<file path="config.mk">
export PLATFORM = ihp-sg13g2
export DESIGN_NAME = control_pc_lut
export DESIGN_NICKNAME = d
export VERILOG_FILES = /design/src/rtl/control_pc_lut.sv
export SDC_FILE = /design/constraint.sdc
export NUM_CORES = 1
export LEC_CHECK = 0
export BUFFER_PORTS_ARGS = -buffer_cell sg13g2_buf_2
export CORE_MARGIN = 17
export CORE_UTILIZATION = 37
export CTS_CLUSTER_SIZE = 6
export DETAILED_ROUTE_END_ITERATION = 8
export GPL_TIMING_DRIVEN = 0
export HOLD_SLACK_MARGIN = 0.06
export SLEW_MARGIN = 25
export SYNTH_ARGS = -nofsm -noshare
export SYNTH_HDL_FRONTEND = slang
export SYNTH_SLANG_ARGS = --single-unit
</file>
<file path="constraint.sdc">
create_clock -name clk -period 1.5 [get_ports clk]
set_input_delay 0.3 -clock clk [delete_from_list [all_inputs] [get_ports clk]]
set_output_delay 0.3 -clock clk [all_outputs]
set_load 0.01 [all_outputs]
</file>
<file path="src/rtl/control_pc_lut.sv">
// control_pc_lut: combinational instruction decoder plus program counter with a 16-entry branch-target LUT.
// Optional macro CONTROL_PC_LUT_WRITE_EN makes the LUT writable through lut_we/lut_waddr/lut_wdata.
module control_pc_lut #(
    parameter int D = 12,
    parameter int A = 4,
    parameter int DONE_ADDR = 9
) (
    input  logic         clk,
    input  logic         reset,
    input  logic [8:0]   mach_code,
    input  logic         branch_flag,
`ifdef CONTROL_PC_LUT_WRITE_EN
    input  logic         lut_we,
    input  logic [3:0]   lut_waddr,
    input  logic [D-1:0] lut_wdata,
`endif
    output logic [D-1:0] prog_ctr,
    output logic [1:0]   InstType,
    output logic         BranchInst,
    output logic         MemRead,
    output logic         MemWrite,
    output logic         ALUSrc,
    output logic         RegWrite,
    output logic         isaddi,
    output logic         ismovr,
    output logic         MemtoReg,
    output logic [A-1:0] ALUOp,
    output logic         done
);

    localparam logic [4:0] OP_ADDI = 5'b00111;
    localparam logic [4:0] OP_MOVR = 5'b01000;
    localparam logic [4:0] OP_LW   = 5'b01001;
    localparam logic [4:0] OP_SW   = 5'b01010;
    localparam logic [4:0] OP_CMP  = 5'b01011;
    localparam logic [4:0] OP_BR   = 5'b01100;
    localparam logic [4:0] OP_JMP  = 5'b01101;
    localparam logic [4:0] OP_BRR  = 5'b01110;
    localparam logic [4:0] OP_HALT = 5'b01111;

    logic [4:0]   opcode;
    logic [3:0]   alu_op;
    logic [D-1:0] target;
    logic [D-1:0] next_pc;
    logic [D-1:0] brr_offset;
    logic         is_br, is_jmp, is_brr, is_halt;

    assign opcode     = mach_code[8:4];
    assign is_br      = opcode == OP_BR;
    assign is_jmp     = opcode == OP_JMP;
    assign is_brr     = opcode == OP_BRR;
    assign is_halt    = opcode == OP_HALT;
    assign brr_offset = {{(D-4){mach_code[3]}}, mach_code[3:0]};

    // Power-on table: entry k points at address k*8.
    function automatic logic [D-1:0] lut_default(input logic [3:0] k);
        return D'({k, 3'b000});
    endfunction

`ifdef CONTROL_PC_LUT_WRITE_EN
    logic [D-1:0] lut [16];

    // Writable target table; a read in the write cycle still sees the old entry.
    always_ff @(posedge clk or negedge reset) begin
        if (!reset) begin
            for (int i = 0; i < 16; i++) lut[i] <= lut_default(4'(i));
        end else if (lut_we) begin
            lut[lut_waddr] <= lut_wdata;
        end
    end

    assign target = lut[mach_code[3:0]];
`else
    assign target = lut_default(mach_code[3:0]);
`endif

    // Opcode decode; everything is held at zero while reset is asserted.
    always_comb begin
        {InstType, BranchInst, MemRead, MemWrite, ALUSrc, RegWrite, isaddi, ismovr, MemtoReg} = '0;
        alu_op = 4'b0000;
        if (opcode[4]) begin
            InstType = 2'b10;
            RegWrite = 1'b1;
        end else begin
            case (opcode)
                OP_ADDI: begin
                    isaddi   = 1'b1;
                    ALUSrc   = 1'b1;
                    RegWrite = 1'b1;
                end
                OP_MOVR: begin
                    ismovr   = 1'b1;
                    InstType = 2'b01;
                    RegWrite = 1'b1;
                    alu_op   = 4'b0111;
                end
                OP_LW: begin
                    MemRead  = 1'b1;
                    MemtoReg = 1'b1;
                    RegWrite = 1'b1;
                    alu_op   = 4'b1000;
                end
                OP_SW: begin
                    MemWrite = 1'b1;
                    alu_op   = 4'b1000;
                end
                OP_CMP:         alu_op = 4'b0001;
                OP_BR, OP_JMP:  BranchInst = 1'b1;
                OP_BRR, OP_HALT: ;
                default: begin
                    RegWrite = 1'b1;
                    alu_op   = opcode[3:0];
                end
            endcase
        end
        if (!reset) begin
            {InstType, BranchInst, MemRead, MemWrite, ALUSrc, RegWrite, isaddi, ismovr, MemtoReg} = '0;
            alu_op = 4'b0000;
        end
    end

    assign ALUOp = A'(alu_op);

    // Next-PC priority: halt, taken absolute branch, taken relative branch, sequential.
    always_comb begin
        next_pc = prog_ctr + D'(1);
        if (is_halt) next_pc = prog_ctr;
        else if ((is_br && branch_flag) || is_jmp) next_pc = target;
        else if (is_brr && branch_flag) next_pc = prog_ctr + brr_offset;
    end

    // Program counter; asynchronous reset overrides any pending branch.
    always_ff @(posedge clk or negedge reset) begin
        if (!reset) prog_ctr <= '0;
        else        prog_ctr <= next_pc;
    end

    assign done = reset && (prog_ctr == D'(DONE_ADDR) || is_halt);

endmodule

</file>
==> results of run 1 <==
[synth_stat cells, types with 7 or more instances]
cell type   n  area (µm²)
nand3_1     8        72.6
o21ai_1     9        81.6
nor3_1     12         109
buf_1       8        58.1
dfrbpq_1   12         588
inv_1      11        59.9
nor4_1      7        76.2
nand4_1     7        76.2
nand2b_1    7        63.5
nor2_1     18         131
a21oi_1    16         145
nand2_1    17         123
[cells in the final DEF, fill, tap and decap left out, types with 7 or more instances in the layout]
master    instances
a21oi_1          15
buf_1            21
buf_2            42
buf_4             8
dfrbpq_1          9
inv_1            11
nand2_1          15
nand2b_1          7
nand3_1           8
nand4_1           7
nor2_1           17
nor3_1           10
o21ai_1           9
[cell type report]
| cell class | instances | area [µm²] | area share, % |
|---|---|---|---|
| Clock buffer | 3 | 43.5 | 1.51 |
| Timing Repair Buffer | 58 | 533 | 18.5 |
| Inverter | 11 | 59.9 | 2.07 |
| Multi-Input combinational cell | 154 | 1560 | 54.1 |
| Buffer | 11 | 96.2 | 3.33 |
| Sequential cell | 12 | 593 | 20.5 |
[final timing paths]
kind	from	to	slack, ns	depth (start not counted)
worst max-delay path	mach_code[7]	prog_ctr[9]$_DFFE_PN0N_	0.08	10
worst min-delay path	reset	prog_ctr[9]$_DFFE_PN0N_	0.29	1
worst max register to register	prog_ctr[1]$_DFFE_PN0N_	prog_ctr[10]$_DFFE_PN0N_	0.12	8
worst min register to register	prog_ctr[7]$_DFFE_PN0N_	prog_ctr[7]$_DFFE_PN0N_	0.37	2
max in group asynchronous	reset	prog_ctr[6]$_DFFE_PN0N_	0.76	3
min in group clk	prog_ctr[7]$_DFFE_PN0N_	prog_ctr[7]$_DFFE_PN0N_	0.37	2
[stage by stage]
step | instances | setup TNS [ns] | utilization (%)
after CTS | 241 | 0 | 47.2
after detailed placement | 236 | -3.18 | 45.6
after global routing | 249 | -0.0282 | 49.1
after floorplan | 188 | 0 | -
after global placement | 225 | -1.73 | 44.2
final | 249 | 0 | 49.1
[what timing repair did]
item | in CTS | in global routing
setup buffers | 2 | 8
gates resized for setup | 7 | 11
pin swaps | 1 | 5
setup endpoints to repair | 11 | 12
hold buffers | 0 | 0
[cell families (layout without fill, tap and decap cells)]
logic type                Yosys count  count (layout)  share of synthesized area (%)
xor gates and xnor gates            1               1                          0.641
DFF                                12              12                           26.0
muxes                               2               2                           1.60
AOI/OAI and AO/OA                  41              41                           18.9
buffers and inverters              22              83                           6.89
and+or+nand+nor                   110             110                           46.0
[metal layers]
metal / wire [µm] / part of all wire [%] / vias up
Metal5: 0 / 0 / -
Metal4: 256 / 4.5 / 0
Metal3: 2710 / 47 / 55
Metal2: 2780 / 48 / 678
Metal1: - / - / 814
[worst max-delay path: cells and delay by family]
kind                   cells  cell delay (ns)
AOI/OAI and AO/OA          1             0.12
buffers and inverters      4             0.45
and+or+nand+nor            5             0.61
[power breakdown]
part	switching, µW	internal, µW
Sequential	94.6	600
Clock	71.3	73.7
Combinational	382	349
==> run_results.csv, run 1 <==
group,metric,value,unit
route,wl_per_cell,23.1,µm
sta,hold_ws,0.290,ns
layout,final_area,2890,µm²
place,dp_slack,-0.335,ns
floorplan,dieArea,12600,µm²
hold_path,min_path_type,"input pin to async pin",
grt,grt.total_usage,6.23,%
cts,clk_path_buf_depth,2,
worst_setup_path,crit_type,"input pin to register",
cts,htree_num_levels,1,
yosys,synth_seq_area_share,26.0,%
grt,metal2_usage,15.2,%
layout,largest_register,"prog_ctr",
sta,fin_crit_sh,95.0,%
grt,grt_pass1_vias,1514,
grt,grt_max_degree,9,
grt,grt.busiest_layer,"Metal2",
floorplan,tap_cells,0,
worst_setup_path,arrival,1.47,ns
layout,drive_gt1_share,25.7,%
flow_run,maxCapViolCount,0,
place,dp_hpwl,4.38,mm
yosys,synth.ff_latch_count,12,
route,drtIter0Drc,86,
floorplan,io_pins,39,
route,routed_wl,5.75,mm
sta,setup_viol,0,
route,routed_via_density,6.21,
route,firstDrtPassIters,4,
floorplan,num_rows,20,
cts,cts_tree,"built",
sta,finClkSkew,0.00473,ns
sta,drv_fanout,0,
layout,diodes,0,
layout,top_regs,"prog_ctr (12)",
route,vias,1547,
yosys,ys_warn_count,1,
cts,cts_sinks,12,
grt,metal3_usage,10.2,%
floorplan,fp.dieH,112,µm
sta,fmax,0.702,GHz
power,power.total,1570,µW
worst_setup_path,cp-end-kind,"register",
worst_setup_path,start_kind,"input pin",
yosys,synth_area_per_cell,12.0,µm²
place,place_area,2680,µm²
floorplan,initial_core_util,38.5,%
cts,clk_pin_slew,0.04,ns
worst_setup_path,crit_chain,"buf_2 > nand3b_1 > buf_4 > buf_2 > or4_1 > a21oi_1 > buf_4 > and2_1 > or4_1 > nand4_1",
floorplan,core_area,5880,µm²
grt,grt_overflow,0,
place,place.port_buffers,37,
yosys,syn_area,2260,µm²
cts,cts_made_buffers,3,
layout,syn_to_final_growth,27.6,%
grt,grt_pass1_wl,9.02,mm
sta,min_period,1.42,ns
layout,fin_nets,263,
cts,clock_latency,0.18,ns
power,ir_worst_vdd,3900,µV
worst_setup_path,crit_fanout,8,
yosys,ys_types,28,
route,ant_nets,0,
yosys,synth_nets,200,
layout,largest_register_ffs,12,
sta,rsz0062_at_grt,"true",
sta,finalHoldViolCount,0,
route,route.detailed.drc,0,
worst_setup_path,cpPeakStageDelay,0.21,ns
yosys,syn-instance-count,188,
status,outcome,"complete, no violations",
worst_setup_path,crit_slowest_cell,"or4_1",
sta,slew_viol_final,0,
place,gp_congestion,0.546,
power,p_leak,0.198,µW
sta,slew_headroom,90.8,%
sta,worstMarginPinSlew,0.231,ns
sta,setup_slack,0.0752,ns
yosys,synthFlopType,"dfrbpq_1",
grt,antenna_found_initial,0,
grt,grtUsagemetal4,0.154,%
floorplan,fp.dieW,112,µm
worst_setup_path,worstPathRequired,1.55,ns
cts,clockRootBuffer,"buf_4",
layout,fillers,371,
power,power_density,544,nW/µm²
No activity file was read; power rests on OpenSTA's default activity.
==> run 2: changes to the inputs <==
- CELL_PAD_IN_SITES_DETAIL_PLACEMENT: unset -> 1
- CELL_PAD_IN_SITES_GLOBAL_PLACEMENT: unset -> 2
- CORE_UTILIZATION: 37 -> 28
- PLACE_DENSITY_LB_ADDON: unset -> 0.1
==> run_results.csv, run 2 (synthesis results as in run 1) <==
group,metric,value,unit
status,outcome,"complete, no violations",
worst_setup_path,crit_family,"simple AND/OR/NAND/NOR gates",
power,ir_worst_vdd,3160,µV
route,routed_wl,7.02,mm
sta,worstMarginPinSlew,0.248,ns
place,place.port_buffers,37,
grt,grt_max_degree,9,
grt,grt_overflow,0,
sta,drv_fanout,0,
grt,grt_pass1_vias,1682,
worst_setup_path,path_buf_inv,2,
floorplan,fp.dieW,124,µm
floorplan,fp.dieH,124,µm
layout,fin_cells,259,
worst_setup_path,cpPeakStageDelay,0.20,ns
route,wl_per_cell,27.1,µm
sta,setup_viol,0,
layout,finish.utilization,38.7,%
cts,clk_path_buf_depth,2,
layout,layout_common_cells,"buf_2, buf_1, nor2_1",
floorplan,num_rows,23,
worst_setup_path,crit_top_cell,"nand3_1",
route,top_layer,"Metal4",
layout,fillers,611,
layout,drive_gt1_share,26.6,%
sta,fmax,0.678,GHz
route,drtIter0Drc,91,
place,dp_slack,-0.502,ns
worst_setup_path,start_kind,"register",
cts,clockRootBuffer,"buf_4",
worst_setup_path,crit_fanout,6,
worst_setup_path,arrival,1.17,ns
layout,mostFrequentLayoutCell,"buf_2",
route,wl_metal4,102,µm
place,dp_hpwl,5.44,mm
sta,hold_ws,0.308,ns
worst_setup_path,worstPathRequired,1.20,ns
floorplan,io_pins,39,
route,metal2_length,3.85,mm
grt,grt_pass1_wl,10.8,mm
cts,cts_sinks,12,
sta,setup_slack,0.0258,ns
worst_setup_path,cp-end-kind,"output pin",
place,gp_congestion,0.534,
cts,htree_num_levels,1,
worst_setup_path,crit_slowest_cell,"dfrbpq_2",
route,routed_via_density,6.18,
cts,cts_made_buffers,3,
sta,slew_headroom,90.1,%
route,firstDrtPassIters,4,
grt,grt.total_usage,6.20,%
worst_setup_path,crit_chain,"buf_8 > nor4_2 > nand3_1 > nor2_2 > nand3_1 > a21oi_2 > buf_2",
route,route.detailed.drc,0,
route,vias,1601,
layout,top_regs,"prog_ctr (12)",
floorplan,core_area,7760,µm²
route,routed-wl-metal3,3.06,mm
sta,rsz0062_at_grt,"true",
route,ant_nets,0,
place,dpl.cell_count,236,
layout,diodes,0,
cts,holdBufCountCts,0,
layout,largest_register,"prog_ctr",
power,p_leak,0.284,µW
cts,cts_tree,"built",
floorplan,dieArea,15400,µm²
floorplan,tap_cells,0,
layout,largest_register_ffs,12,
floorplan,initial_core_util,29.2,%
grt,antenna_found_initial,0,
sta,min_period,1.47,ns
sta,slew_viol_final,0,
sta,finClkSkew,0.00229,ns
cts,clk_pin_slew,0.05,ns
sta,fin_crit_sh,98.3,%
layout,syn_to_final_growth,32.5,%
power,power_density,539,nW/µm²
worst_setup_path,r2r_slack,0.14,ns
worst_setup_path,crit_type,"register to output pin",
layout,fin_nets,273,
flow_run,maxCapViolCount,0,
sta,finalHoldViolCount,0,
cts,clock_latency,0.18,ns
hold_path,min_path_type,"register to register",
## run 2: cell types whose count changed in the layout (fill, tap and decap cells not counted), sizes merged
cell / delta
buf: +10
## run 2: final timing paths
kind                                      endpoint                     from  depth (start not counted)
setup / recovery                              done  prog_ctr[5]$_DFFE_PN0N_                          7
hold / removal             prog_ctr[1]$_DFFE_PN0N_  prog_ctr[1]$_DFFE_PN0N_                          2
setup reg to reg           prog_ctr[6]$_DFFE_PN0N_  prog_ctr[1]$_DFFE_PN0N_                          8
hold reg to reg            prog_ctr[1]$_DFFE_PN0N_  prog_ctr[1]$_DFFE_PN0N_                          2
max in group asynchronous  prog_ctr[2]$_DFFE_PN0N_                    reset                          2
min in group asynchronous  prog_ctr[5]$_DFFE_PN0N_                    reset                          2
## run 2: per-stage QoR
stage | setup TNS, ns | power, µW | instance area, µm²
2_1_floorplan | 0 | 1100 | 2260
3_3_place_gp | -2.61 | 1320 | 2600
3_5_place_dp | -5.08 | 1360 | 2680
4_1_cts | 0 | 1560 | 2860
5_1_grt | -0.0479 | 1740 | 3000
6_report | 0 | 1620 | 3000
## run 2: metal layers
layer   up-vias  track usage [%]
Metal2      748             16.3
Metal5        -                0
Metal1      830                -
Metal3       23             9.45
Metal4        0                0
## run 2: timing repair
item                                    4_1_cts  5_1_grt
endpoints found under the setup margin       13       13
resized for setup                             9       14
setup buffers                                10       10
pin swaps                                     8       10
## run 2: worst register-to-register path, stage by stage, from the launching register on
cell and delay [ns]:
dfrbpq_1 0.19, buf_1 0.17, nand2_1 0.14, nor3_1 0.12, a221oi_1 0.06, buf_2 0.14
nor2_2 0.16, a21o_1 0.15, nand4_1 0.11
## run 2: layout make-up
class	count	area [µm²]	share of cell area (%)
plain buffers	11	96.2	3.20
clock buffers	3	43.5	1.45
inverters	11	59.9	2.00
multi-input cells	154	1590	53.0
flip-flops and latches	12	591	19.7
repair buffers	68	621	20.7
## run 2: power breakdown
group / total, µW / switching, µW / internal (µW)
clock network: 151 / 76.5 / 73.9
logic: 776 / 414 / 362
registers: 692 / 93.8 / 598
total: 1620 / 584 / 1030
